## src/rtl/m_ifq_pkg.sv

```systemverilog
// Shared types and constants for the instruction fetch queue.
// An entry holds the fetch PC in the upper word and the instruction in the lower word.
package m_ifq_pkg;

    typedef enum logic [1:0] {
        S_IDLE = 2'd0,
        S_WAIT = 2'd1,
        S_DROP = 2'd2
    } t_ifq_state;

    localparam int ILEN      = 32;
    localparam int IFQ_DEPTH = 4;
    localparam int ENTRY_W   = 2 * ILEN;

endpackage

```

## src/rtl/m_ifetch_queue_if.sv

```systemverilog
// Fetch front-end bus: instruction memory request/response plus the decode handoff.
// The master side is the fetch queue; the slave side is memory, decode and branch resolution.
interface m_ifetch_queue_if #(parameter int DEPTH = m_ifq_pkg::IFQ_DEPTH);
    import m_ifq_pkg::*;

    logic                      w_redir;
    logic [ILEN-1:0]           w_redir_pc;
    logic                      w_imem_req;
    logic [ILEN-1:0]           w_imem_adr;
    logic                      w_imem_rvalid;
    logic [ILEN-1:0]           w_imem_rdata;
    logic                      w_ir_valid;
    logic [ILEN-1:0]           w_ir;
    logic [ILEN-1:0]           w_ir_pc;
    logic                      w_ir_ready;
    logic [$clog2(DEPTH):0]    w_count;

    modport master (
        input  w_redir, w_redir_pc, w_imem_rvalid, w_imem_rdata, w_ir_ready,
        output w_imem_req, w_imem_adr, w_ir_valid, w_ir, w_ir_pc, w_count
    );

    modport slave (
        output w_redir, w_redir_pc, w_imem_rvalid, w_imem_rdata, w_ir_ready,
        input  w_imem_req, w_imem_adr, w_ir_valid, w_ir, w_ir_pc, w_count
    );

endinterface

```

## src/rtl/m_ifq_fifo.sv

```systemverilog
// Circular buffer of {pc, instruction} entries with flush; the head reads zero when empty.
module m_ifq_fifo
    import m_ifq_pkg::*;
#(
    parameter int DEPTH = IFQ_DEPTH
)
(
    input  logic                     w_clk,
    input  logic                     w_rst,
    input  logic                     w_push,
    input  logic                     w_pop,
    input  logic                     w_flush,
    input  logic [ENTRY_W-1:0]       w_din,
    output logic [ENTRY_W-1:0]       w_dout,
    output logic [$clog2(DEPTH):0]   w_count
);

    localparam int AW = $clog2(DEPTH);
    localparam int CW = AW + 1;

    logic [ENTRY_W-1:0] r_mem [DEPTH];
    logic [AW-1:0]      r_head;
    logic [AW-1:0]      r_tail;
    logic [CW-1:0]      r_count;

    // Flush wins over push and pop; pointers wrap naturally because DEPTH is a power of two.
    always_ff @(posedge w_clk or posedge w_rst) begin
        if (w_rst) begin
            r_head  <= '0;
            r_tail  <= '0;
            r_count <= '0;
        end else if (w_flush) begin
            r_head  <= '0;
            r_tail  <= '0;
            r_count <= '0;
        end else begin
            if (w_push)
                r_tail <= r_tail + AW'(1);
            if (w_pop)
                r_head <= r_head + AW'(1);
            r_count <= r_count + CW'(w_push) - CW'(w_pop);
        end
    end

    always_ff @(posedge w_clk) begin
        if (w_push && !w_flush)
            r_mem[r_tail] <= w_din;
    end

    assign w_dout  = (r_count != '0) ? r_mem[r_head] : '0;
    assign w_count = r_count;

endmodule

```

## src/rtl/m_ifetch_queue.sv

```systemverilog
// Instruction fetch front-end: owns the fetch PC, keeps at most one memory request in flight,
// and queues returned instructions with their PCs for decode.
module m_ifetch_queue
    import m_ifq_pkg::*;
#(
    parameter int              DEPTH    = IFQ_DEPTH,
    parameter logic [ILEN-1:0] RESET_PC = 32'h0
)
(
    input  logic              w_clk,
    input  logic              w_rst,
    m_ifetch_queue_if.master  bus
);

    localparam int CW = $clog2(DEPTH) + 1;

    t_ifq_state         r_state;
    logic [ILEN-1:0]    r_fpc;
    logic [ILEN-1:0]    r_req_pc;

    logic               w_push;
    logic               w_pop;
    logic               w_resp;
    logic               w_issue_state;
    logic               w_slot_ok;
    logic               w_issue;
    logic [CW:0]        w_occ_next;
    logic [CW-1:0]      w_count_q;
    logic [ENTRY_W-1:0] w_head;

    assign w_resp        = bus.w_imem_rvalid && (r_state == S_WAIT || r_state == S_DROP);
    assign w_push        = bus.w_imem_rvalid && (r_state == S_WAIT) && !bus.w_redir;
    assign w_pop         = bus.w_ir_valid && bus.w_ir_ready;
    assign w_issue_state = (r_state == S_IDLE) || w_resp;

    // Occupancy after this edge must leave room for the new request's reserved slot.
    assign w_occ_next = {1'b0, w_count_q} + (CW+1)'(w_push) - (CW+1)'(w_pop);
    assign w_slot_ok  = w_occ_next < (CW+1)'(DEPTH);
    assign w_issue    = !w_rst && !bus.w_redir && w_issue_state && w_slot_ok;

    always_ff @(posedge w_clk or posedge w_rst) begin
        if (w_rst) begin
            r_state  <= S_IDLE;
            r_fpc    <= RESET_PC;
            r_req_pc <= '0;
        end else if (bus.w_redir) begin
            r_fpc <= bus.w_redir_pc & ~32'h3;
            if (r_state != S_IDLE && !bus.w_imem_rvalid)
                r_state <= S_DROP;
            else
                r_state <= S_IDLE;
        end else if (w_issue) begin
            r_fpc    <= r_fpc + 32'd4;
            r_req_pc <= r_fpc;
            r_state  <= S_WAIT;
        end else if (w_resp) begin
            r_state <= S_IDLE;
        end
    end

    m_ifq_fifo #(.DEPTH(DEPTH)) u_fifo (
        .w_clk   (w_clk),
        .w_rst   (w_rst),
        .w_push  (w_push),
        .w_pop   (w_pop),
        .w_flush (bus.w_redir),
        .w_din   ({r_req_pc, bus.w_imem_rdata}),
        .w_dout  (w_head),
        .w_count (w_count_q)
    );

    assign bus.w_imem_req = w_issue;
    assign bus.w_imem_adr = r_fpc;
    assign bus.w_ir_valid = (w_count_q != '0);
    assign bus.w_ir_pc    = w_head[ENTRY_W-1:ILEN];
    assign bus.w_ir       = w_head[ILEN-1:0];
    assign bus.w_count    = w_count_q;

endmodule

```

## src/flat_wrapper.sv

```systemverilog
// flat-port wrapper written by rule: the top's interface ports become plain ports
module m_ifetch_queue_flat import m_ifq_pkg::*;
#(
    parameter int              DEPTH    = IFQ_DEPTH,
    parameter logic [ILEN-1:0] RESET_PC = 32'h0
)
  (w_clk, w_rst, bus_w_redir, bus_w_redir_pc, bus_w_imem_rvalid, bus_w_imem_rdata, bus_w_ir_ready, bus_w_imem_req, bus_w_imem_adr, bus_w_ir_valid, bus_w_ir, bus_w_ir_pc, bus_w_count);
  m_ifetch_queue_if #(.DEPTH(DEPTH)) bus_i ();
  input  logic w_clk;
  input  logic w_rst;
  input wire logic [$bits(bus_i.w_redir)-1:0] bus_w_redir;
  input wire logic [$bits(bus_i.w_redir_pc)-1:0] bus_w_redir_pc;
  input wire logic [$bits(bus_i.w_imem_rvalid)-1:0] bus_w_imem_rvalid;
  input wire logic [$bits(bus_i.w_imem_rdata)-1:0] bus_w_imem_rdata;
  input wire logic [$bits(bus_i.w_ir_ready)-1:0] bus_w_ir_ready;
  output wire logic [$bits(bus_i.w_imem_req)-1:0] bus_w_imem_req;
  output wire logic [$bits(bus_i.w_imem_adr)-1:0] bus_w_imem_adr;
  output wire logic [$bits(bus_i.w_ir_valid)-1:0] bus_w_ir_valid;
  output wire logic [$bits(bus_i.w_ir)-1:0] bus_w_ir;
  output wire logic [$bits(bus_i.w_ir_pc)-1:0] bus_w_ir_pc;
  output wire logic [$bits(bus_i.w_count)-1:0] bus_w_count;
  assign bus_i.w_redir = bus_w_redir;
  assign bus_i.w_redir_pc = bus_w_redir_pc;
  assign bus_i.w_imem_rvalid = bus_w_imem_rvalid;
  assign bus_i.w_imem_rdata = bus_w_imem_rdata;
  assign bus_i.w_ir_ready = bus_w_ir_ready;
  assign bus_w_imem_req = bus_i.w_imem_req;
  assign bus_w_imem_adr = bus_i.w_imem_adr;
  assign bus_w_ir_valid = bus_i.w_ir_valid;
  assign bus_w_ir = bus_i.w_ir;
  assign bus_w_ir_pc = bus_i.w_ir_pc;
  assign bus_w_count = bus_i.w_count;
  m_ifetch_queue #(.DEPTH(DEPTH), .RESET_PC(RESET_PC)) u_core (.w_clk(w_clk), .w_rst(w_rst), .bus(bus_i));
endmodule
```

## config.mk

```make
export PLATFORM = asap7
export DESIGN_NAME = m_ifetch_queue_flat
export DESIGN_NICKNAME = d
export VERILOG_FILES = /design/src/rtl/m_ifq_pkg.sv /design/src/rtl/m_ifetch_queue_if.sv /design/src/rtl/m_ifq_fifo.sv /design/src/rtl/m_ifetch_queue.sv /design/src/flat_wrapper.sv
export SDC_FILE = /design/constraint.sdc
export NUM_CORES = 1
export LEC_CHECK = 0
export BUFFER_PORTS_ARGS = -buffer_cell BUFx2_ASAP7_75t_R
export CORE_AREA = 1 1 21 31.1
export CORNER = TC
export DETAILED_ROUTE_END_ITERATION = 7
export DIE_AREA = 0 0 22 32.1
export PLACE_DENSITY_LB_ADDON = 0.2
export SLEW_MARGIN = 0
export SYNTH_ARGS = -nofsm -noshare
export SYNTH_HDL_FRONTEND = slang
export SYNTH_SLANG_ARGS = --single-unit
```

## constraint.sdc

```tcl
# times in ps, capacitances in fF
create_clock -name w_clk -period 890 [get_ports w_clk]
set_input_delay 133.5 -clock w_clk [delete_from_list [all_inputs] [get_ports w_clk]]
set_output_delay 133.5 -clock w_clk [all_outputs]
set_load 0.5 [all_outputs]
```

After elaboration in Yosys (flattened, before gate mapping). Memories as Yosys holds them, arrays and structs flattened. Cells that the tools add are included.

Add/sub/neg operators: 7. Magnitude comparators: 1. Equality and inequality tests: 2. Muxes and demuxes: 14. Bitwise logic cells: 1. Reductions and logical operators: 22.

Operators with widths (number): 2-to-1 mux 32 bit (2); 2-to-1 mux 64 bit (1); adder 32 x 3 -> 32 bit, second input constant (1); 2-to-1 mux 2 bit (8); logical AND 1 bit (9); nonzero test 2 bit (4); nonzero test 3 bit (2); adder 2 x 1 -> 2 bit, second input constant (2); adder 3 x 1 -> 4 bit (1); less-than comparator 4 x 3 -> 1 bit, second input constant (1); subtractor 4 x 1 -> 4 bit (1); adder 3 x 1 -> 3 bit (1); logical NOT 1 bit (3); 2-to-1 mux 3 bit (1); subtractor 3 x 1 -> 3 bit (1); == test 2 x 1 -> 1 bit, second input constant (1); == test 2 bit, second input constant (1); logical NOT 2 bit (1); logical OR 1 bit (2); 2-to-1 mux 1 bit (2); AND reduction 2 bit (1); inverter 1 bit (1).

Flip-flop bits (word level): 73. RAM bits: 256. Output and inout bits: 101. Word-level logic and storage cells: 54. Memories kept: 1.

Memories: u_core.u_fifo.r_mem (depth 4, width 64, rd ports 1, clocked after memory_dff 0, wr ports 1, RTL line m_ifq_fifo.sv:21) `logic [ENTRY_W-1:0] r_mem [DEPTH];`.

Depth between registers and ports, before layout. Gate-level depths: netlist of run 1.

Depth in word-level cells: 9. Mapped depth: 13. Mapped depth without buffers: 11.

Cells and area by module. From an unflattened synthesis of run 1, not the netlist that was laid out.

Cell total of the unflattened synthesis: 1988. Area total of the unflattened synthesis: 252.846 sq um.

By module, submodules not included: m_ifq_fifo (instances 1, cells an instance 1576, area an instance 196.772 sq um, seq. area each 77.303 sq um); m_ifetch_queue (instances 1, cells an instance 412, area an instance 56.075 sq um, seq. area each 23.503 sq um).

Worst setup path before layout of run 1. OpenSTA, ideal clock, no wires.

Kind: in2out. Start: input port bus_w_redir. End: output port bus_w_imem_req. Arrival: 438.0 ps. Path slack: 318.5 ps. Cell stages on the path: 11. Path buffers: 3. Cells stage by stage: BUFx2 -> OR2x2 -> NOR2x1 -> AND2x2 -> FAx1 -> XNOR2x2 -> XNOR2x2 -> OR3x1 -> BUFx3 -> INVx2 -> BUFx3.

Word-level cells in the longest chain between the ends: 6.

Ends and longest elaborated chain: from (decl) (RTL line flat_wrapper.sv:11) `input wire logic [$bits(bus_i.w_redir)-1:0] bus_w_redir;`; logical NOT 1 bit (*) (RTL line m_ifetch_queue.sv:32, m_ifetch_queue.sv:39); logical AND 1 bit (RTL line m_ifetch_queue.sv:32) `assign w_push = bus.w_imem_rvalid && (r_state == S_WAIT) && !bus.w_redir;`; adder 3 x 1 -> 4 bit (RTL line m_ifetch_queue.sv:37) `assign w_occ_next = {1'b0, w_count_q} + (CW+1)'(w_push) - (CW+1)'(w_pop);`; subtractor 4 x 1 -> 4 bit (RTL line m_ifetch_queue.sv:37); less-than comparator 4 x 3 -> 1 bit (RTL line m_ifetch_queue.sv:38) `assign w_slot_ok = w_occ_next < (CW+1)'(DEPTH);`; logical AND 1 bit (*) (RTL line m_ifetch_queue.sv:39) `assign w_issue = !w_rst && !bus.w_redir && w_issue_state && w_slot_ok;`; to (decl) (RTL line flat_wrapper.sv:16) `output wire logic [$bits(bus_i.w_imem_req)-1:0] bus_w_imem_req;`.

Every way passes the cells marked *; elsewhere a longest branch is shown, timed or not.

Worst setup path in the final report of run 1.
Start: register u_core.u_fifo.r_count[1], in the netlist u_core.u_fifo.w_count[1]. End: output port bus_w_imem_req.

Word-level cells in the longest chain between the ends: 5.

Ends and longest elaborated chain: from (decl) (RTL line m_ifq_fifo.sv:24) `logic [CW-1:0] r_count;`; from (signal assigned) (RTL line m_ifq_fifo.sv:41) `r_count <= r_count + CW'(w_push) - CW'(w_pop);`; branches (longest 2 deep; another with adder 3 x 1 -> 4 bit); subtractor 4 x 1 -> 4 bit (*) (RTL line m_ifetch_queue.sv:37); less-than comparator 4 x 3 -> 1 bit (*) (RTL line m_ifetch_queue.sv:38); logical AND 1 bit (*) (RTL line m_ifetch_queue.sv:39).

Mark *: on every way between the ends.

==> results of run 1 <==
-- cell type report --
| class | instances | area (um^2) |
|---|---|---|
| Fill cell | 2848 | 356 |
| Sequential cell | 317 | 98.5 |
| Timing Repair Buffer | 181 | 14.2 |
| Clock inverter | 6 | 1.14 |
| Clock buffer | 27 | 6.74 |
| Tie cell | 73 | 3.19 |
| Multi-Input combinational cell | 1046 | 103 |
| Tap cell | 222 | 6.47 |
| Inverter | 173 | 7.61 |
-- sequential cells by signal (all words and copies together), names as in the netlist --
signal and flops:
u_core.u_fifo.r_mem 248, u_core.bus.w_imem_adr 30, u_core.r_req_pc 30, u_core.u_fifo.w_count 3
u_core.r_state 2, u_core.u_fifo.r_head 2, u_core.u_fifo.r_tail 2
-- per-layer routing --
layer / vias to the layer above / global-route usage, %
M1: 5732 / -
M5: 0 / 1.40
M6: 0 / 0
M4: 88 / 1.79
M3: 654 / 16.2
M7: - / 0
M2: 8123 / 18.6
-- cells in the mapped netlist, drive strengths merged --
cell / number
AO32: 15
AO222: 1
AO221: 11
NAND2: 246
OAI21: 2
NAND3: 1
OR3: 23
XNOR2: 7
AND3: 10
AO21: 126
AND4: 3
MAJ: 1
DFFASRHQN: 69
OA31: 2
DFFHQN: 248
BUF: 129
NOR2: 79
OA21: 183
OA211: 130
OR2: 6
FA: 1
AO31: 2
NOR3: 5
TIELO: 1
OR4: 11
INV: 173
AND2: 107
OR5: 4
AND5: 1
AOI21: 68
XOR2: 1
TIEHI: 1
-- worst max-delay path: cells and delay by family, from the launching register on --
kind,cells,cell delay (ps)
compound gates,1,22
xor+xnor,2,79
fa+ha+maj,1,19
buf+inv,2,93
flops,1,86
simple gates,4,123
-- report_power, final --
group	switching, uW	total, uW	leakage [uW]	internal, uW
clock	158	320	0.0113	162
combinational	300	678	0.137	378
sequential	98.8	699	0.0665	600
-- worst min path at each step --
stage / to / slack [ps] / cells past startpoint
finish: u_core.r_req_pc[30]$_DFFE_PP0P_ / 51 / 2
global route: u_core.r_req_pc[24]$_DFFE_PP0P_ / 45 / 2
CTS: u_core.u_fifo.r_tail[1]$_DFFE_PP0P_ / 45 / 2
detailed placement: u_core.u_fifo.r_mem[2][45]$_DFFE_PP_ / 54 / 1
global placement: u_core.u_fifo.r_mem[2][42]$_DFFE_PP_ / 53 / 1
floorplan: u_core.u_fifo.r_mem[0][37]$_DFFE_PP_ / 52 / 1
-- cells by family (layout without fill, tap and decap cells) --
logic type	count (synthesis)	in the layout	synth area share (%)
AND/OR/NAND/NOR	496	496	20.2
XOR/XNOR	8	8	0.586
buffers and inverters	302	387	7.85
other	2	73	0.0399
flip-flops	317	317	45.0
adder cells (fa/ha/maj)	2	2	0.153
AO/OA/AOI/OAI	540	540	26.2
-- metrics by stage --
stage / total power [uW] / hold slack (ps) / setup WS, ps / instance area (um^2)
finish: 1700 / 51.5 / 236 / 241
global placement: 1390 / 53.1 / 269 / 233
global route: 1760 / 45.0 / 209 / 241
CTS: 1710 / 44.8 / 227 / 241
detailed placement: 1400 / 53.7 / 260 / 233
floorplan: 1230 / 52.1 / 319 / 222
==> out/metrics.yaml, run 1 <==
run_status:
  outcome: "finished, final reports clean"
sta:
  fin_crit_sh_pct: 73.5
  setup_viol: 0
  slew_headroom_pct: 17.7
  finalHoldViolations: 0
  fmax_ghz: 1.53
  tightest_slew_ps: 263
  rsz0062_at_grt: "no"
  fin_crit_ps: 654
  tns_ps: 0
  slew_viol_final: 0
  skew_ps: 9.89
synth:
  ys_types: 35
  synth.area.top_cells: "DFFHQNx1 33%, DFFASRHQNx1 12%, NAND2x1 9.8%, OA21x2 8.5%, OA211x2 6.9%"
  ys_warn_count: 1
  syn_avg_cell_area_um2: 0.131
  synth_top_area_share_pct: 33.0
  synthCells: 1667
  netlist_area_um2: 219
  synth-seq-cells: 317
  post-synth-top-area-cell: "DFFHQNx1"
  yosysSeqAreaShare_pct: 45.0
route:
  drc: 0
  dr_wl_m4_um: 343
  routed_via_density: 7.14
  wl_per_cell_um: 2.29
  drtAntennaViolNets: 0
  firstDrtPassIters: 4
  m2_length_um: 1950
  highest_layer: "M5"
  drt_iter0_drc: 344
  route.m3.wl_um: 2300
  drt-total-wl_um: 4680
  num_vias: 14600
setup_path:
  cp.required_ps: 757
  crit_top_cell: "XNOR2x2"
  critPathKind: "flop to output port"
  cp_cell_sequence: "NAND3x1 > AND3x1 > AO21x1 > AND2x2 > FAx1 > XNOR2x2 > XNOR2x2 > OR3x1 > INVx2 > BUFx2"
  slowest_stage: "DFFASRHQNx1"
  crit_end: "bus_w_imem_req"
  cp_max_fo: 36
  slowest_delay_ps: 86
  arrival_ps: 521
  rr_startpoint: "u_core.u_fifo.w_count[1]$_DFF_PP0_"
  worstSetupStartpointType: "flop"
  rr_worst_depth: 11
  r2r_setup_slack_ps: 355
  timing.rr.end: "u_core.r_req_pc[6]$_DFFE_PP0P_"
  end_kind: "output port"
  worstSetupStartpoint: "u_core.u_fifo.w_count[1]$_DFF_PP0_"
clock_network:
  cts_resized: 0
  htreeDepth: 1
  ctsHoldBuffers: 0
  cts_setup_buffers: 0
  cts.clk_slew.worst_paths_ps: 18
  root_buffer: "BUFx8"
  numCtsBuffers: 19
  clk_latency_ps: 93
  clock_sinks: 317
  clockBufferDepth: 3
  cts_tree: "done"
place:
  hpwl_um: 2820
  io_buffers: 163
  dp_cells: 2011
  place_congestion: 0.524
finish:
  stdcell_count: 2045
  final_common_cell: "DFFHQNx1"
  final_core_utilization_pct: 40.4
  areaGrowthSynthToFinish_pct: 10.1
  n_antenna_cell: 0
  drive_above_1_share_pct: 36.0
  final_cell_mix: "248 x DFFHQNx1, 246 x NAND2x1, 183 x OA21x2"
  num-nets-final: 1881
die:
  core_area_um2: 597
  die_h_um: 32.1
  io-pin-count: 170
  row_count: 111
  start_util_pct: 36.7
  die_x_um: 22
  die-area_um2: 706
global_route:
  first_global_vias: 13300
  gr-total-overflow: 0
  grt_max_degree: 161
  grt_pass1_wl_um: 7190
  grt_usage_pct: 7.82
power:
  ir_drop_mv: 2.40
  p_per_area_mw_per_mm2: 7040
  p_leak_uw: 0.215
run:
  max-cap-violations: 0
min_path:
  hold_path_class: "primary input to async pin"
Power figures use the tool's default switching activity.
==> inputs of run 2 (changes only) <==
--- a/config.mk
+++ b/config.mk
@@ -5,11 +5,12 @@
 export SDC_FILE = /design/constraint.sdc
 export NUM_CORES = 1
 export LEC_CHECK = 0
+export ABC_AREA = 1
 export BUFFER_PORTS_ARGS = -buffer_cell BUFx2_ASAP7_75t_R
-export CORE_AREA = 1 1 21 31.1
+export CORE_AREA = 1 1 20.9 31
 export CORNER = TC
 export DETAILED_ROUTE_END_ITERATION = 7
-export DIE_AREA = 0 0 22 32.1
+export DIE_AREA = 0 0 21.9 32
 export PLACE_DENSITY_LB_ADDON = 0.2
 export SLEW_MARGIN = 0
 export SYNTH_ARGS = -nofsm -noshare
==> constraint.sdc (replaced) <==
# times in ps, capacitances in fF
create_clock -name w_clk -period 530 [get_ports w_clk]
set_input_delay 79.5 -clock w_clk [delete_from_list [all_inputs] [get_ports w_clk]]
set_output_delay 79.5 -clock w_clk [all_outputs]
set_load 0.5 [all_outputs]
==> out/metrics.yaml, run 2 <==
run:
  max-cap-violations: 0  # unchanged
sta:
  finalHoldViolations: 0  # unchanged
  skew_ps: 7.95  # was 9.89 ps
  fin_crit_ps: 491
  setup_viol: 0  # unchanged
  tightest_slew_ps: 221  # was 263 ps
  fin_crit_sh_pct: 92.6
  rsz0062_at_grt: "no"  # unchanged
  slew_headroom_pct: 31.1  # was 17.7%
  tns_ps: 0  # unchanged
  fmax_ghz: 2.04
  slew_viol_final: 0  # unchanged
setup_path:
  rr_startpoint: "u_core.u_fifo.w_count[1]$_DFF_PP0_"  # unchanged
  end_kind: "output port"  # unchanged
  timing.rr.end: "u_core.bus.w_imem_adr[2]$_DFFE_PP0P_"  # was u_core.r_req_pc[6]$_DFFE_PP0P_
  worstSetupStartpointType: "flop"  # unchanged
  cp.required_ps: 451  # was 757 ps
  arrival_ps: 411  # was 521 ps
  cp_max_fo: 4  # was 36
  rr_worst_depth: 12  # was 11
  critPathKind: "flop to output port"  # unchanged
  r2r_setup_slack_ps: 86  # was 355 ps
route:
  wl_per_cell_um: 2.27  # was 2.29 um
  drt_iter0_drc: 215  # was 344
  drtAntennaViolNets: 0  # unchanged
  drc: 0  # unchanged
  drt-total-wl_um: 4580  # was 4680 um
  m2_length_um: 1910  # was 1950 um
  num_vias: 14300  # was 14600
  dr_wl_m4_um: 316  # was 343 um
  route.m3.wl_um: 2260  # was 2300 um
  routed_via_density: 7.10  # was 7.14
  firstDrtPassIters: 3  # was 4
synth:
  ys_types: 32  # was 35
  netlist_area_um2: 217  # was 219 um^2
  synth_ff_type: "DFFHQNx1"  # unchanged
  synth.most_common_cell: "AO21x1"  # was DFFHQNx1
  synth_top_area_share_pct: 33.4  # was 33.0%
  ys_warn_count: 1  # unchanged
  post-synth-top-area-cell: "DFFHQNx1"  # unchanged
  synth-seq-cells: 317  # unchanged
  synthCells: 1633  # was 1667
  yosysSeqAreaShare_pct: 45.4  # was 45.0%
  synth.area.top_cells: "DFFHQNx1 33%, AO21x1 19%, DFFASRHQNx1 12%, NOR2x1 9.7%, AOI21x1 4.7%"  # was DFFHQNx1 33%, DFFASRHQNx1 12%, NAND2x1 9.8%, OA21x2 8.5%, OA211x2 6.9%
  synth_commonest_cells: "478 x AO21x1, 248 x DFFHQNx1, 240 x NOR2x1, 105 x NAND2x1, 87 x AOI21x1"  # was 248 x DFFHQNx1, 246 x NAND2x1, 183 x OA21x2, 172 x INVx1, 130 x OA211x2
  ys_async_sr_fraction_pct: 21.8  # unchanged
  syn_avg_cell_area_um2: 0.133  # was 0.131 um^2
finish:
  largest_reg_flops: 248  # unchanged
  drive_above_1_share_pct: 19.0  # was 36.0%
  regMostFlops: "u_core.u_fifo.r_mem"  # unchanged
  final_cell_mix: "478 x AO21x1, 248 x DFFHQNx1, 240 x NOR2x1"  # was 248 x DFFHQNx1, 246 x NAND2x1, 183 x OA21x2
  final_core_utilization_pct: 40.2  # was 40.4%
  seq_area_um2: 98.5  # unchanged
  n_fill_cell: 2942  # was 2848
  areaGrowthSynthToFinish_pct: 9.57  # was 10.1%
  n_antenna_cell: 0  # unchanged
  num-nets-final: 1859  # was 1881
  multiInputGateArea_um2: 103  # about the same
  final_common_cell: "AO21x1"  # was DFFHQNx1
  stdcell_count: 2019  # was 2045
die:
  die_h_um: 32  # was 32.1 um
  core_area_um2: 590  # was 597 um^2
  start_util_pct: 36.7  # about the same
  io-pin-count: 170  # unchanged
  row_count: 110  # was 111
  die_x_um: 21.9  # was 22 um
  die-area_um2: 701  # was 706 um^2
min_path:
  hold_path_class: "primary input to async pin"  # unchanged
clock_network:
  clk_latency_ps: 88  # was 93 ps
  clockBufferDepth: 3  # unchanged
  htreeDepth: 1  # unchanged
  numCtsBuffers: 18  # was 19
  cts_tree: "done"  # unchanged
  root_buffer: "BUFx8"  # unchanged
  clock_sinks: 317  # unchanged
  cts.clk_slew.worst_paths_ps: 18  # about the same
power:
  p_per_area_mw_per_mm2: 12300  # was 7040 mW/mm^2
  totalPowerFinal_uw: 2910  # was 1700 uW
  p_leak_uw: 0.192  # was 0.215 uW
  ir_drop_mv: 4.25  # was 2.40 mV
global_route:
  grt_max_degree: 126  # was 161
  grt_pass1_wl_um: 7140  # was 7190 um
  grt_usage_pct: 7.75  # was 7.82%
  gr-total-overflow: 0  # unchanged
  first_global_vias: 13400  # was 13300
place:
  dp_cells: 1987  # was 2011
  place_congestion: 0.522  # was 0.524
  io_buffers: 163  # unchanged
  hpwl_um: 2790  # was 2820 um
run_status:
  outcome: "finished, final reports clean"  # unchanged
-- run 2: changes by cell type in the layout (fill, tap and decap cells not counted), sizes merged, moves of 29 or more --
cell / before / now
OA211: 130 / 1
OA21: 183 / 68
AO21: 126 / 478
INV: 177 / 92
AND2: 107 / 26
NOR2: 79 / 241
NAND2: 246 / 106
OAI21: 2 / 31
-- run 2: final cells by class --
cell class | instances | share of cell area, %
Timing Repair Buffer | 189 | 6.28
Multi-Input combinational cell | 1100 | 43.5
Clock buffer | 28 | 2.90
Tap cell | 220 | 2.70
Tie cell | 73 | 1.34
Clock inverter | 2 | 0.0614
Sequential cell | 317 | 41.5
Inverter | 90 | 1.71
-- run 2: kinds of logic after synthesis --
logic type      count (synthesis)  share of synthesized area [%]
compound gates                666                           29.0
fa+ha+maj                       1                         0.0942
xor+xnor                       18                           1.34
buf+inv                       214                           6.81
other cells                     2                         0.0404
flops                         317                           45.4
simple gates                  415                           17.3
-- run 2: worst max path at each step --
stage / cells past startpoint / end / start
4_1_cts: 10 / bus_w_imem_req / u_core.u_fifo.w_count[1]$_DFF_PP0_
6_report: 10 / bus_w_imem_req / u_core.u_fifo.w_count[1]$_DFF_PP0_
3_3_place_gp: 11 / bus_w_imem_req / bus_w_imem_rvalid
5_1_grt: 10 / bus_w_imem_req / u_core.u_fifo.w_count[1]$_DFF_PP0_
3_5_place_dp: 12 / u_core.bus.w_imem_adr[2]$_DFFE_PP0P_ / bus_w_imem_rvalid
2_1_floorplan: 6 / bus_w_imem_req / w_rst
-- run 2: what timing repair did --
| action | CTS | global route |
|---|---|---|
| setup buffers | 1 | 0 |
| setup endpoints to repair | 1 | 0 |
| endpoints found under the hold margin | 3 | 0 |
| hold buffers | 1 | 0 |
| gates resized for setup | 0 | 0 |
-- run 2: metal layers --
layer,share of wire [%],vias to the layer above,GRT usage [%]
M5,2.0,0,1.38
M7,0,-,0
M4,6.9,79,1.70
M6,0,0,0
M3,49,565,16.1
M2,42,8042,18.5
M1,-,5642,-
-- run 2: worst max-delay path: stages, from the launching register on --
cell and delay, ps:
DFFASRHQNx1 82, NAND2x1 32, AO21x1 22, AND2x2 26, AND2x2 25, FAx1 19, XOR2x2 43, AOI211x1 20
NAND2x2 24, INVx2 10, BUFx2 19
-- run 2: through the flow --
step	hold WS, ps	worst slack, ps	instance area, um^2
floorplan	63.0	25.5	220
global placement	64.6	75.5	230
detailed placement	64.4	73.7	230
CTS	4.02	33.5	237
global route	3.60	20.0	237
finish	7.54	39.4	237
-- run 2: report_power, final --
group          switching [uW]  internal (uW)
combinational             604            601
sequential                144           1050
clock                     246            271
==> inputs of run 3 (changes only) <==
--- a/config.mk
+++ b/config.mk
@@ -11,7 +11,8 @@
 export CORNER = TC
 export DETAILED_ROUTE_END_ITERATION = 7
 export DIE_AREA = 0 0 21.9 32
-export PLACE_DENSITY_LB_ADDON = 0.2
+export PLACE_DENSITY = 0.7
+export SETUP_SLACK_MARGIN = 2.0
 export SLEW_MARGIN = 0
 export SYNTH_ARGS = -nofsm -noshare
 export SYNTH_HDL_FRONTEND = slang
==> out/metrics.yaml, run 3 (synthesis gave the netlist of run 2 again) <==
run_status:
  outcome: "finished, final reports clean"  # unchanged
sta:
  tightest_slew_ps: 243  # was 221 ps
  fmax_ghz: 2.04  # about the same
  tns_ps: 0  # unchanged
  skew_ps: 7.92  # was 7.95 ps
  rsz0062_at_grt: "no"  # unchanged
  slew_viol_final: 0  # unchanged
  fin_crit_sh_pct: 92.6  # about the same
  slew_headroom_pct: 24.2  # was 31.1%
  finalHoldViolations: 0  # unchanged
  setup_viol: 0  # unchanged
  fin_crit_ps: 491  # about the same
global_route:
  grt_pass1_wl_um: 6900  # was 7140 um
  first_global_vias: 13800  # was 13400
  grt_max_degree: 126  # unchanged
  grt_usage_pct: 7.35  # was 7.75%
  gr-total-overflow: 0  # unchanged
place:
  io_buffers: 163  # unchanged
  dp_cells: 1985  # was 1987
  place_congestion: 0.523  # was 0.522
  hpwl_um: 2740  # was 2790 um
min_path:
  hp-start: "bus_w_redir_pc[2]"
  hold_path_class: "primary input to flop"  # was primary input to async pin
power:
  ir_drop_mv: 5.30  # was 4.25 mV
  p_per_area_mw_per_mm2: 12200  # was 12300 mW/mm^2
  totalPowerFinal_uw: 2880  # was 2910 uW
  p_leak_uw: 0.191  # was 0.192 uW
die:
  die-area_um2: 701  # unchanged
  die_x_um: 21.9  # unchanged
  start_util_pct: 36.7  # unchanged
  row_count: 110  # unchanged
  core_area_um2: 590  # unchanged
  die_h_um: 32  # unchanged
  io-pin-count: 170  # unchanged
setup_path:
  worstSetupStartpointType: "flop"  # unchanged
  end_kind: "output port"  # unchanged
  cp_max_fo: 4  # unchanged
  arrival_ps: 411  # about the same
  rr_startpoint: "u_core.u_fifo.w_count[1]$_DFF_PP0_"  # unchanged
  cp.required_ps: 451  # about the same
  worstSetupStartpoint: "u_core.u_fifo.w_count[1]$_DFF_PP0_"  # unchanged
  critPathKind: "flop to output port"  # unchanged
route:
  drtAntennaViolNets: 0  # unchanged
  route.m3.wl_um: 2200  # was 2260 um
  num_vias: 14300  # about the same
  drt-total-wl_um: 4340  # was 4580 um
  dr_wl_m4_um: 364  # was 316 um
  wl_per_cell_um: 2.15  # was 2.27 um
  routed_via_density: 7.08  # was 7.10
  firstDrtPassIters: 4  # was 3
  drt_iter0_drc: 281  # was 215
  drc: 0  # unchanged
  m2_length_um: 1660  # was 1910 um
clock_network:
  cts_resized: 0  # unchanged
  clk_latency_ps: 87  # was 88 ps
  cts_tree: "done"  # unchanged
  root_buffer: "BUFx8"  # unchanged
  cts.clk_slew.worst_paths_ps: 18  # about the same
  htreeDepth: 1  # unchanged
  clock_sinks: 317  # unchanged
  numCtsBuffers: 17  # was 18
  clockBufferDepth: 3  # unchanged
finish:
  areaGrowthSynthToFinish_pct: 9.39  # was 9.57%
  drive_above_1_share_pct: 18.9  # was 19.0%
  regMostFlops: "u_core.u_fifo.r_mem"  # unchanged
  n_antenna_cell: 0  # unchanged
  num-nets-final: 1857  # was 1859
  largest_reg_flops: 248  # unchanged
  final_common_cell: "AO21x1"  # unchanged
  stdcell_count: 2017  # was 2019
  final_cell_mix: "478 x AO21x1, 248 x DFFHQNx1, 240 x NOR2x1"  # unchanged
run:
  max-cap-violations: 0  # unchanged
## run 3: cell type report
cell class	instances	area [um^2]
flip-flops and latches	317	98.5
clock buffers	23	6.02
tie cells	73	3.19
repair buffers	188	14.7
multi-input cells	1100	103
clock inverters	6	0.802
fillers	2747	353
inverters	90	4.05
well taps	220	6.42
## run 3: worst paths after layout
check	to	slack, ps	depth (start not counted)
setup / recovery	bus_w_imem_req	39	10
hold / removal	u_core.bus.w_imem_adr[2]$_DFFE_PP0P_	12	3
setup reg to reg	u_core.r_req_pc[2]$_DFFE_PP0P_	100	12
hold reg to reg	u_core.u_fifo.r_mem[0][19]$_DFFE_PP_	65	2
max in group asynchronous	u_core.r_req_pc[25]$_DFFE_PP0P_	382	4
min in group asynchronous	u_core.r_req_pc[4]$_DFFE_PP0P_	15	3
## run 3: timing repair
item,4_1_cts,5_1_grt
setup buffers,0,2
hold buffers,1,0
setup endpoints to repair,0,1
endpoints found under the hold margin,10,0
## run 3: per-layer routing
layer,track usage (%),vias to the layer above,part of all wire (%)
M1,-,5639,-
M2,16.5,7870,38
M3,15.9,687,51
M4,1.80,78,8.4
M5,1.42,0,2.4
M6,0,0,0
M7,0,-,0
## run 3: where the power goes
| group | internal [uW] | total (uW) | switching, uW |
|---|---|---|---|
| Clock | 245 | 489 | 245 |
| Combinational | 605 | 1210 | 601 |
| Sequential | 1040 | 1190 | 145 |
| Total | 1890 | 2880 | 990 |
## run 3: worst max-delay path, cell delays in order, from the launching register on
cell and delay [ps]:
DFFASRHQNx1 82, NAND2x1 31, AO21x1 22, AND2x2 27
AND2x2 25, FAx1 19, XOR2x2 42, AOI211x1 20
NAND2x2 27, INVx2 11, BUFx2 19
## run 3: through the flow
step                      area [um^2]  util [%]  hold slack (ps)  worst slack, ps
final                             237      40.2             11.6             39.2
after CTS                         237      40.1             6.86             2.26
after global routing              237      40.2             4.62             25.0
after floorplan                   220         -             63.0             25.5
after global placement            230      39.0             64.5             81.6
after detailed placement          230      39.0             64.4             78.7
